**src/rtl/pe_pkg.sv**
```systemverilog
// Shared encodings, defaults and the signed clamp helper for the unified PE array.
package pe_pkg;
  typedef enum logic [1:0] {
    MODE_MAC = 2'b00,
    MODE_MUL = 2'b01,
    MODE_ADD = 2'b10,
    MODE_RSV = 2'b11
  } op_mode_e;

  typedef enum logic {ST_IDLE = 1'b0, ST_ACCUM = 1'b1} state_e;

  // Per-beat control travelling alongside stage-1 data.
  typedef struct packed {
    logic first;
    logic last;
  } beat_ctl_t;

  localparam int DEF_DATA_W    = 16;
  localparam int DEF_FRAC_BITS = 12;
  localparam int SAT_W         = 64;

  // Clamp a signed value into a signed range of the given bit width.
  function automatic logic signed [SAT_W-1:0] saturate(input logic signed [SAT_W-1:0] value,
                                                      input int width);
    logic signed [SAT_W-1:0] hi, lo;
    hi = $signed((SAT_W'(1) << (width - 1)) - SAT_W'(1));
    lo = ~hi;
    if (value > hi) return hi;
    if (value < lo) return lo;
    return value;
  endfunction
endpackage

```
**src/rtl/unified_pe_array_if.sv**
```systemverilog
// Operand/result handshake bundle between the operand buffers, the PE array and requant.
interface unified_pe_array_if
  import pe_pkg::*;
#(
    parameter int LANES  = 4,
    parameter int DATA_W = DEF_DATA_W,
    parameter int CNT_W  = 8
);
    op_mode_e                       op_mode;
    logic [CNT_W-1:0]               acc_len;
    logic                           in_valid;
    logic                           in_ready;
    logic [LANES-1:0][DATA_W-1:0]   in_a;
    logic [LANES-1:0][DATA_W-1:0]   in_b;
    logic                           out_valid;
    logic                           out_ready;
    logic [LANES-1:0][DATA_W-1:0]   out_val;
    logic [LANES-1:0]               out_sat;

    modport master (
        output op_mode, acc_len, in_valid, in_a, in_b, out_ready,
        input  in_ready, out_valid, out_val, out_sat
    );

    modport slave (
        input  op_mode, acc_len, in_valid, in_a, in_b, out_ready,
        output in_ready, out_valid, out_val, out_sat
    );
endinterface

```
**src/rtl/pe_lane.sv**
```systemverilog
// One PE lane: stage-1 product/sum, stage-2 wide saturating accumulator, output clamp.
// UNIFIED_PE_ROUND_EN selects round-half-up products instead of floor truncation.
module pe_lane
  import pe_pkg::*;
#(
    parameter int DATA_W    = DEF_DATA_W,
    parameter int FRAC_BITS = DEF_FRAC_BITS,
    parameter int ACC_W     = 32
) (
    input  logic                     clk,
    input  logic                     reset,
    input  logic                     clear,
    input  logic                     en,
    input  logic                     load,
    input  logic                     upd,
    input  logic                     first,
    input  op_mode_e                 mode,
    input  logic signed [DATA_W-1:0] a,
    input  logic signed [DATA_W-1:0] b,
    output logic [DATA_W-1:0]        val,
    output logic                     sat
);
    localparam int PW = 2 * DATA_W;
`ifdef UNIFIED_PE_ROUND_EN
    localparam logic signed [PW-1:0] HALF = PW'(1) <<< (FRAC_BITS - 1);
`else
    localparam logic signed [PW-1:0] HALF = '0;
`endif

    logic signed [PW-1:0]    prod;
    logic signed [ACC_W-1:0] p_next, p, acc, acc_next;
    logic signed [SAT_W-1:0] sum_w, clamp_w;

    always_comb begin
        prod = PW'(a) * PW'(b) + HALF;
        case (mode)
            MODE_MAC, MODE_MUL: p_next = ACC_W'(prod >>> FRAC_BITS);
            MODE_ADD:           p_next = ACC_W'(a) + ACC_W'(b);
            default:            p_next = '0;
        endcase
    end

    // First beat reloads so back-to-back vectors never see the previous total.
    always_comb begin
        sum_w    = SAT_W'(acc) + SAT_W'(p);
        acc_next = first ? p : ACC_W'(saturate(sum_w, ACC_W));
        clamp_w  = saturate(SAT_W'(acc), DATA_W);
        val      = clamp_w[DATA_W-1:0];
        sat      = (clamp_w != SAT_W'(acc));
    end

    always_ff @(posedge clk or posedge reset) begin
        if (reset) begin
            p   <= '0;
            acc <= '0;
        end else if (clear) begin
            p   <= '0;
            acc <= '0;
        end else if (en) begin
            if (load) p   <= p_next;
            if (upd)  acc <= acc_next;
        end
    end
endmodule

```
**src/rtl/unified_pe_array.sv**
```systemverilog
// Multi-lane pipelined PE: shared MAC-length FSM, valid pipeline and handshake over pe_lane copies.
module unified_pe_array
  import pe_pkg::*;
#(
    parameter int DATA_W    = DEF_DATA_W,
    parameter int FRAC_BITS = DEF_FRAC_BITS,
    parameter int LANES     = 4,
    parameter int ACC_W     = 32,
    parameter int CNT_W     = 8
) (
    input  logic                clk,
    input  logic                reset,
    input  logic                clear,
    unified_pe_array_if.slave   bus,
    output logic                busy
);
    localparam int STAGES = 1;  // vld_pipe[0] = stage 1, vld_pipe[STAGES] = output register

    state_e           state, state_nxt;
    logic [CNT_W-1:0] cnt, cnt_nxt, len_q, len_nxt, eff_len;
    op_mode_e         mode_q, mode_nxt, beat_mode;
    beat_ctl_t        beat, s1_ctl;
    logic [STAGES:0]  vld_pipe;
    logic             stall, en, accept;

    assign stall        = vld_pipe[STAGES] && !bus.out_ready;
    assign en           = !stall;
    assign bus.in_ready = en;
    assign accept       = bus.in_valid && en;
    assign bus.out_valid = vld_pipe[STAGES];
    assign busy         = (state == ST_ACCUM) || (|vld_pipe);

    always_comb begin
        state_nxt = state;
        cnt_nxt   = cnt;
        len_nxt   = len_q;
        mode_nxt  = mode_q;
        beat      = '{first: 1'b1, last: 1'b1};
        beat_mode = bus.op_mode;
        eff_len   = (bus.acc_len == '0) ? CNT_W'(1) : bus.acc_len;
        case (state)
            ST_IDLE: begin
                if (accept) begin
                    mode_nxt = bus.op_mode;
                    len_nxt  = eff_len;
                    if (bus.op_mode == MODE_MAC && eff_len != CNT_W'(1)) begin
                        beat.last = 1'b0;
                        cnt_nxt   = CNT_W'(1);
                        state_nxt = ST_ACCUM;
                    end
                end
            end
            ST_ACCUM: begin
                // Mode and length stay as latched on the vector's first beat.
                beat_mode = mode_q;
                beat      = '{first: 1'b0, last: (cnt == len_q - CNT_W'(1))};
                if (accept) begin
                    if (beat.last) begin
                        cnt_nxt   = '0;
                        state_nxt = ST_IDLE;
                    end else begin
                        cnt_nxt = cnt + CNT_W'(1);
                    end
                end
            end
            default: state_nxt = ST_IDLE;
        endcase
    end

    always_ff @(posedge clk or posedge reset) begin
        if (reset) begin
            state  <= ST_IDLE;
            cnt    <= '0;
            len_q  <= '0;
            mode_q <= MODE_MAC;
        end else if (clear) begin
            state  <= ST_IDLE;
            cnt    <= '0;
            len_q  <= '0;
            mode_q <= MODE_MAC;
        end else begin
            state  <= state_nxt;
            cnt    <= cnt_nxt;
            len_q  <= len_nxt;
            mode_q <= mode_nxt;
        end
    end

    always_ff @(posedge clk or posedge reset) begin
        if (reset) begin
            vld_pipe <= '0;
            s1_ctl   <= '0;
        end else if (clear) begin
            vld_pipe <= '0;
            s1_ctl   <= '0;
        end else if (en) begin
            vld_pipe[0]      <= accept;
            vld_pipe[STAGES] <= vld_pipe[0] && s1_ctl.last;
            if (accept) s1_ctl <= beat;
        end
    end

    for (genvar i = 0; i < LANES; i++) begin : g_lane
        pe_lane #(
            .DATA_W    (DATA_W),
            .FRAC_BITS (FRAC_BITS),
            .ACC_W     (ACC_W)
        ) u_lane (
            .clk   (clk),
            .reset (reset),
            .clear (clear),
            .en    (en),
            .load  (accept),
            .upd   (vld_pipe[0]),
            .first (s1_ctl.first),
            .mode  (beat_mode),
            .a     (bus.in_a[i]),
            .b     (bus.in_b[i]),
            .val   (bus.out_val[i]),
            .sat   (bus.out_sat[i])
        );
    end
endmodule

```
**src/flat_wrapper.sv**
```systemverilog
// flat-port wrapper written by rule: the top's interface ports become plain ports
module unified_pe_array_flat import pe_pkg::*;
#(
    parameter int DATA_W    = DEF_DATA_W,
    parameter int FRAC_BITS = DEF_FRAC_BITS,
    parameter int LANES     = 4,
    parameter int ACC_W     = 32,
    parameter int CNT_W     = 8
)
  (clk, reset, clear, busy, bus_op_mode, bus_acc_len, bus_in_valid, bus_in_a, bus_in_b, bus_out_ready, bus_in_ready, bus_out_valid, bus_out_val, bus_out_sat);
  unified_pe_array_if #(.LANES(LANES), .DATA_W(DATA_W), .CNT_W(CNT_W)) bus_i ();
  input  logic clk;
  input  logic reset;
  input  logic clear;
  output logic busy;
  input wire logic [$bits(bus_i.op_mode)-1:0] bus_op_mode;
  input wire logic [$bits(bus_i.acc_len)-1:0] bus_acc_len;
  input wire logic [$bits(bus_i.in_valid)-1:0] bus_in_valid;
  input wire logic [$bits(bus_i.in_a)-1:0] bus_in_a;
  input wire logic [$bits(bus_i.in_b)-1:0] bus_in_b;
  input wire logic [$bits(bus_i.out_ready)-1:0] bus_out_ready;
  output wire logic [$bits(bus_i.in_ready)-1:0] bus_in_ready;
  output wire logic [$bits(bus_i.out_valid)-1:0] bus_out_valid;
  output wire logic [$bits(bus_i.out_val)-1:0] bus_out_val;
  output wire logic [$bits(bus_i.out_sat)-1:0] bus_out_sat;
  assign bus_i.op_mode = bus_op_mode;
  assign bus_i.acc_len = bus_acc_len;
  assign bus_i.in_valid = bus_in_valid;
  assign bus_i.in_a = bus_in_a;
  assign bus_i.in_b = bus_in_b;
  assign bus_i.out_ready = bus_out_ready;
  assign bus_in_ready = bus_i.in_ready;
  assign bus_out_valid = bus_i.out_valid;
  assign bus_out_val = bus_i.out_val;
  assign bus_out_sat = bus_i.out_sat;
  unified_pe_array #(.DATA_W(DATA_W), .FRAC_BITS(FRAC_BITS), .LANES(LANES), .ACC_W(ACC_W), .CNT_W(CNT_W)) u_core (.clk(clk), .reset(reset), .clear(clear), .bus(bus_i), .busy(busy));
endmodule
```
**config.mk**
```make
export PLATFORM = asap7
export DESIGN_NAME = unified_pe_array_flat
export DESIGN_NICKNAME = d
export VERILOG_FILES = /design/src/rtl/pe_pkg.sv /design/src/rtl/unified_pe_array_if.sv /design/src/rtl/pe_lane.sv /design/src/rtl/unified_pe_array.sv /design/src/flat_wrapper.sv
export SDC_FILE = /design/constraint.sdc
export NUM_CORES = 2
export LEC_CHECK = 0
export BUFFER_PORTS_ARGS = -buffer_cell BUFx2_ASAP7_75t_R
export CAP_MARGIN = 20
export CELL_PAD_IN_SITES_DETAIL_PLACEMENT = 0
export CELL_PAD_IN_SITES_GLOBAL_PLACEMENT = 2
export CORE_MARGIN = 2.5
export CORE_UTILIZATION = 29
export CORNER = TC
export CTS_BUF_LIST = BUFx4_ASAP7_75t_R BUFx8_ASAP7_75t_R
export DETAILED_ROUTE_END_ITERATION = 8
export PLACE_DENSITY = 0.71
export SYNTH_ARGS = -nofsm -noshare
export SYNTH_HDL_FRONTEND = slang
export SYNTH_SLANG_ARGS = --single-unit
```
**constraint.sdc**
```tcl
# times in ps, capacitances in fF
create_clock -name clk -period 2050 [get_ports clk]
set_input_delay 205 -clock clk [delete_from_list [all_inputs] [get_ports clk]]
set_output_delay 205 -clock clk [all_outputs]
set_load 2 [all_outputs]
```
==> impl_metrics.env <==
export IMPL_portBuffers=213
export IMPL_ys_ff_latch=231
export IMPL_yosys_top_cells_area="FAx1, XNOR2x2, DFFASRHQNx1, AND2x2, INVx1"
export IMPL_cts_resized=0
export IMPL_cts_setup_buffers=0
export IMPL_cp_startpoint="bus_in_b[34]"
export IMPL_tns_ps=0
export IMPL_crit_reg2reg_capture="u_core.g_lane[2].u_lane.acc[27]"
export IMPL_yosysMostFrequentCell="INVx1"
export IMPL_pre_cts_ws_ps=860
export IMPL_dieHeight_microns=59.5
export IMPL_synthArstFlopShare_pct=100
export IMPL_finalCritPeriodShare_pct=54.1
export IMPL_crit_path_cell_trace="BUFx2 > NAND2x1 > FAx1 > FAx1 > INVx1 > AND3x1 > FAx1 > NOR2x1 > FAx1 > AO21x1 > OR3x1 > AO21x1 > AND4x1 > OA21x2 > OA21x2 > AOI211x1 > AO21x1 > XOR2x2 > AO221x1 > OA211x2"
export IMPL_multi_input_area_sq_um=667
export IMPL_die_area_sq_um=3540
export IMPL_required_ps=2128
export IMPL_cp_endpoint="u_core.g_lane[2].u_lane.p[14]"
export IMPL_route_m4_wl_mm=1.59
export IMPL_cts_buffers=34
export IMPL_wl_mm=21.8
export IMPL_grt_usage_pct=7.32
export IMPL_hold_viol=0
export IMPL_tightest_slew_ps=272
export IMPL_fin_crit_ps=1108
export IMPL_path_max_fanout=25
export IMPL_dr_first_iter_drc_count=1430
export IMPL_diodes=0
export IMPL_placed_cells=8055
export IMPL_drive_gt1_share_pct=37.3
export IMPL_netlist_instances=7470
export IMPL_instances_no_fill=8114
export IMPL_cts_root_buffer="BUFx8"
export IMPL_slowest_stage="FAx1"
export IMPL_worstReg2RegStart="u_core.g_lane[2].u_lane.acc[0]"
export IMPL_cts_max_level=2
export IMPL_drt_m2_wl_mm=8.98
export IMPL_yosysWarnings=1
export IMPL_post_drt_wl_per_cell_microns=2.69
export IMPL_start_util_pct=29.1
export IMPL_yosysTopAreaCellShare_pct=21.8
export IMPL_ff2ff_setup_slack_ps=1062
export IMPL_hold_class="reg -> reg"
export IMPL_setup_viol=0
export IMPL_drc=0
export IMPL_grt_pass1_vias=57700
export IMPL_netlist_top_cells_count="INVx1, FAx1, AND2x2"
export IMPL_via_count=60200
export IMPL_dr_pass1_iters=4
export IMPL_arrival_ps=1186
export IMPL_pin_count=214
export IMPL_maxSlewViolCount=0
export IMPL_synthesis_area_sq_um=861
export IMPL_synth_top_flop_cell="DFFASRHQNx1"
export IMPL_die_w_microns=59.5
export IMPL_synth_seq_area_share_pct=10.2
export IMPL_synth_distinct_cells=46
export IMPL_cts_num_sinks=231
export IMPL_clock_path_buffers=3
export IMPL_syn_area_per_cell_sq_um=0.115
export IMPL_fill_cells=14100
export IMPL_gp_congestion=0.556
export IMPL_grt_max_degree=89
export IMPL_path_class="in -> reg"
export IMPL_num_rows=201
export IMPL_dp_hpwl_mm=16.7
export IMPL_drtAntennaViolNets=0
export IMPL_max_cap_violations=0
export IMPL_path_clk_slew_ps=15
export IMPL_setup_slack_ps=942
export IMPL_start_kind="input pin"
export IMPL_tritoncts="done"
export IMPL_status="finished clean"
export IMPL_syn_to_final_growth_pct=2.19
export IMPL_yosys_area_top_type="FAx1"
export IMPL_crit_top_cell="FAx1"
export IMPL_grt_overflow=0
export IMPL_relSlewSlack_pct=15.1
export IMPL_cts_hold_buffers=0
export IMPL_fmax_mhz=902
export IMPL_vias_per_cell=7.42
export IMPL_end_kind="flop"
export IMPL_grt_pass1_wl_mm=33.2
export IMPL_rsz0062_at_grt="no"
export IMPL_fin_worst_skew_ps=6.27
export IMPL_rr_worst_depth=22
export IMPL_max_stage_delay_ps=180
export IMPL_clk_latency_ps=86
export IMPL_core_sq_um=2950
export IMPL_m3_length_mm=10.8
export IMPL_nNetsFinal=8552
export IMPL_ff_latch_area_sq_um=87.6
[worst max-delay path, delay by kind of cell]
family                     cells  cell delay (ps)
buffers and inverters          2              132
and+or+nand+nor                5              172
xor gates and xnor gates       1               27
AOI/OAI and AO/OA              8              241
adders and majority gates      4              394
[state kept, by name, indices dropped and copies added (netlist names)]
name,cells
u_core.state,1
u_core.g_lane.u_lane.acc,128
u_core.g_lane.u_lane.p,80
u_core.vld_pipe,2
u_core.cnt,8
u_core.mode_q,2
u_core.s1_ctl,2
u_core.len_q,8
[per-stage QoR]
| stage | util [%] | hold slack, ps | area, sq um |
|---|---|---|---|
| 6_report | 29.8 | 64.5 | 879 |
| 3_5_place_dp | 29.5 | 64.1 | 871 |
| 5_1_grt | 29.8 | 65.9 | 879 |
| 2_1_floorplan | - | 58.1 | 871 |
| 3_3_place_gp | 29.5 | 63.0 | 870 |
| 4_1_cts | 29.8 | 63.8 | 879 |
[worst min path at each step]
stage | from | end | slack, ps | cells past startpoint
2_1_floorplan | u_core.g_lane[2].u_lane.p[2] | u_core.g_lane[2].u_lane.p[2] | 58 | 1
3_3_place_gp | u_core.g_lane[2].u_lane.p[2] | u_core.g_lane[2].u_lane.p[2] | 63 | 1
3_5_place_dp | u_core.g_lane[2].u_lane.p[2] | u_core.g_lane[2].u_lane.p[2] | 64 | 1
4_1_cts | u_core.g_lane[2].u_lane.p[2] | u_core.g_lane[2].u_lane.p[2] | 64 | 1
5_1_grt | u_core.g_lane[2].u_lane.p[2] | u_core.g_lane[2].u_lane.p[2] | 66 | 1
6_report | u_core.g_lane[2].u_lane.p[2] | u_core.g_lane[2].u_lane.p[2] | 64 | 1
[layout make-up]
class                   instances  share of cell area (%)
repair buffers                236                    2.03
well taps                     605                    2.01
multi-input cells            5148                    75.9
clock buffers                  48                   0.914
tie cells                     231                    1.15
inverters                    1606                    8.00
flip-flops and latches        231                    9.96
clock inverters                 9                  0.0630
[logic make-up after synthesis]
logic type | count (synthesis) | share of synthesized area (%)
buffers and inverters | 2090 | 12.3
and+or+nand+nor | 2031 | 21.1
DFF | 231 | 10.2
xor gates and xnor gates | 855 | 15.9
adders and majority gates | 1234 | 26.6
AOI/OAI and AO/OA | 1028 | 13.8
other | 1 | 0.00508
[cells in the final DEF (no fill, tap or decap), types with 5 or more instances in the layout]
cell type,Yosys,final
OAI21x1,65,65
OA21x2,176,176
INVx1,1605,1603
AOI21x1,98,98
OA211x2,91,91
BUFx8,0,43
OAI22x1,58,58
NAND2x1,361,361
MAJx2,313,313
AND4x1,80,80
INVx2,0,7
OA22x2,14,14
DFFASRHQNx1,231,231
AO22x1,86,86
XOR2x2,293,293
AND5x1,28,28
AO31x2,6,6
AO32x1,75,75
NAND3x1,6,6
AND3x1,148,148
OA222x2,16,16
TIEHIx1,1,231
OR3x1,88,88
AO21x1,246,244
BUFx3,2,19
XNOR2x2,558,558
OA31x2,5,5
NOR3x1,7,7
AO222x2,7,7
AOI211x1,6,6
AND2x2,870,870
OR5x1,17,17
BUFx4,0,5
OR4x1,45,45
FAx1,921,921
BUFx2,480,213
AO221x1,68,68
OR2x2,142,142
NOR2x1,236,236
[per-layer routing]
metal	global-route usage, %	part of all wire, %	vias to the layer above
M1	-	-	20900
M2	17.8	41	36500
M3	15.1	50	2589
M4	1.58	7.3	241
M5	0.922	1.9	2
M6	0	0	2
M7	0	0.0046	-
Power is not shown: default switching activity piles up to over one toggle a cycle in this logic, so the estimate is an artifact.
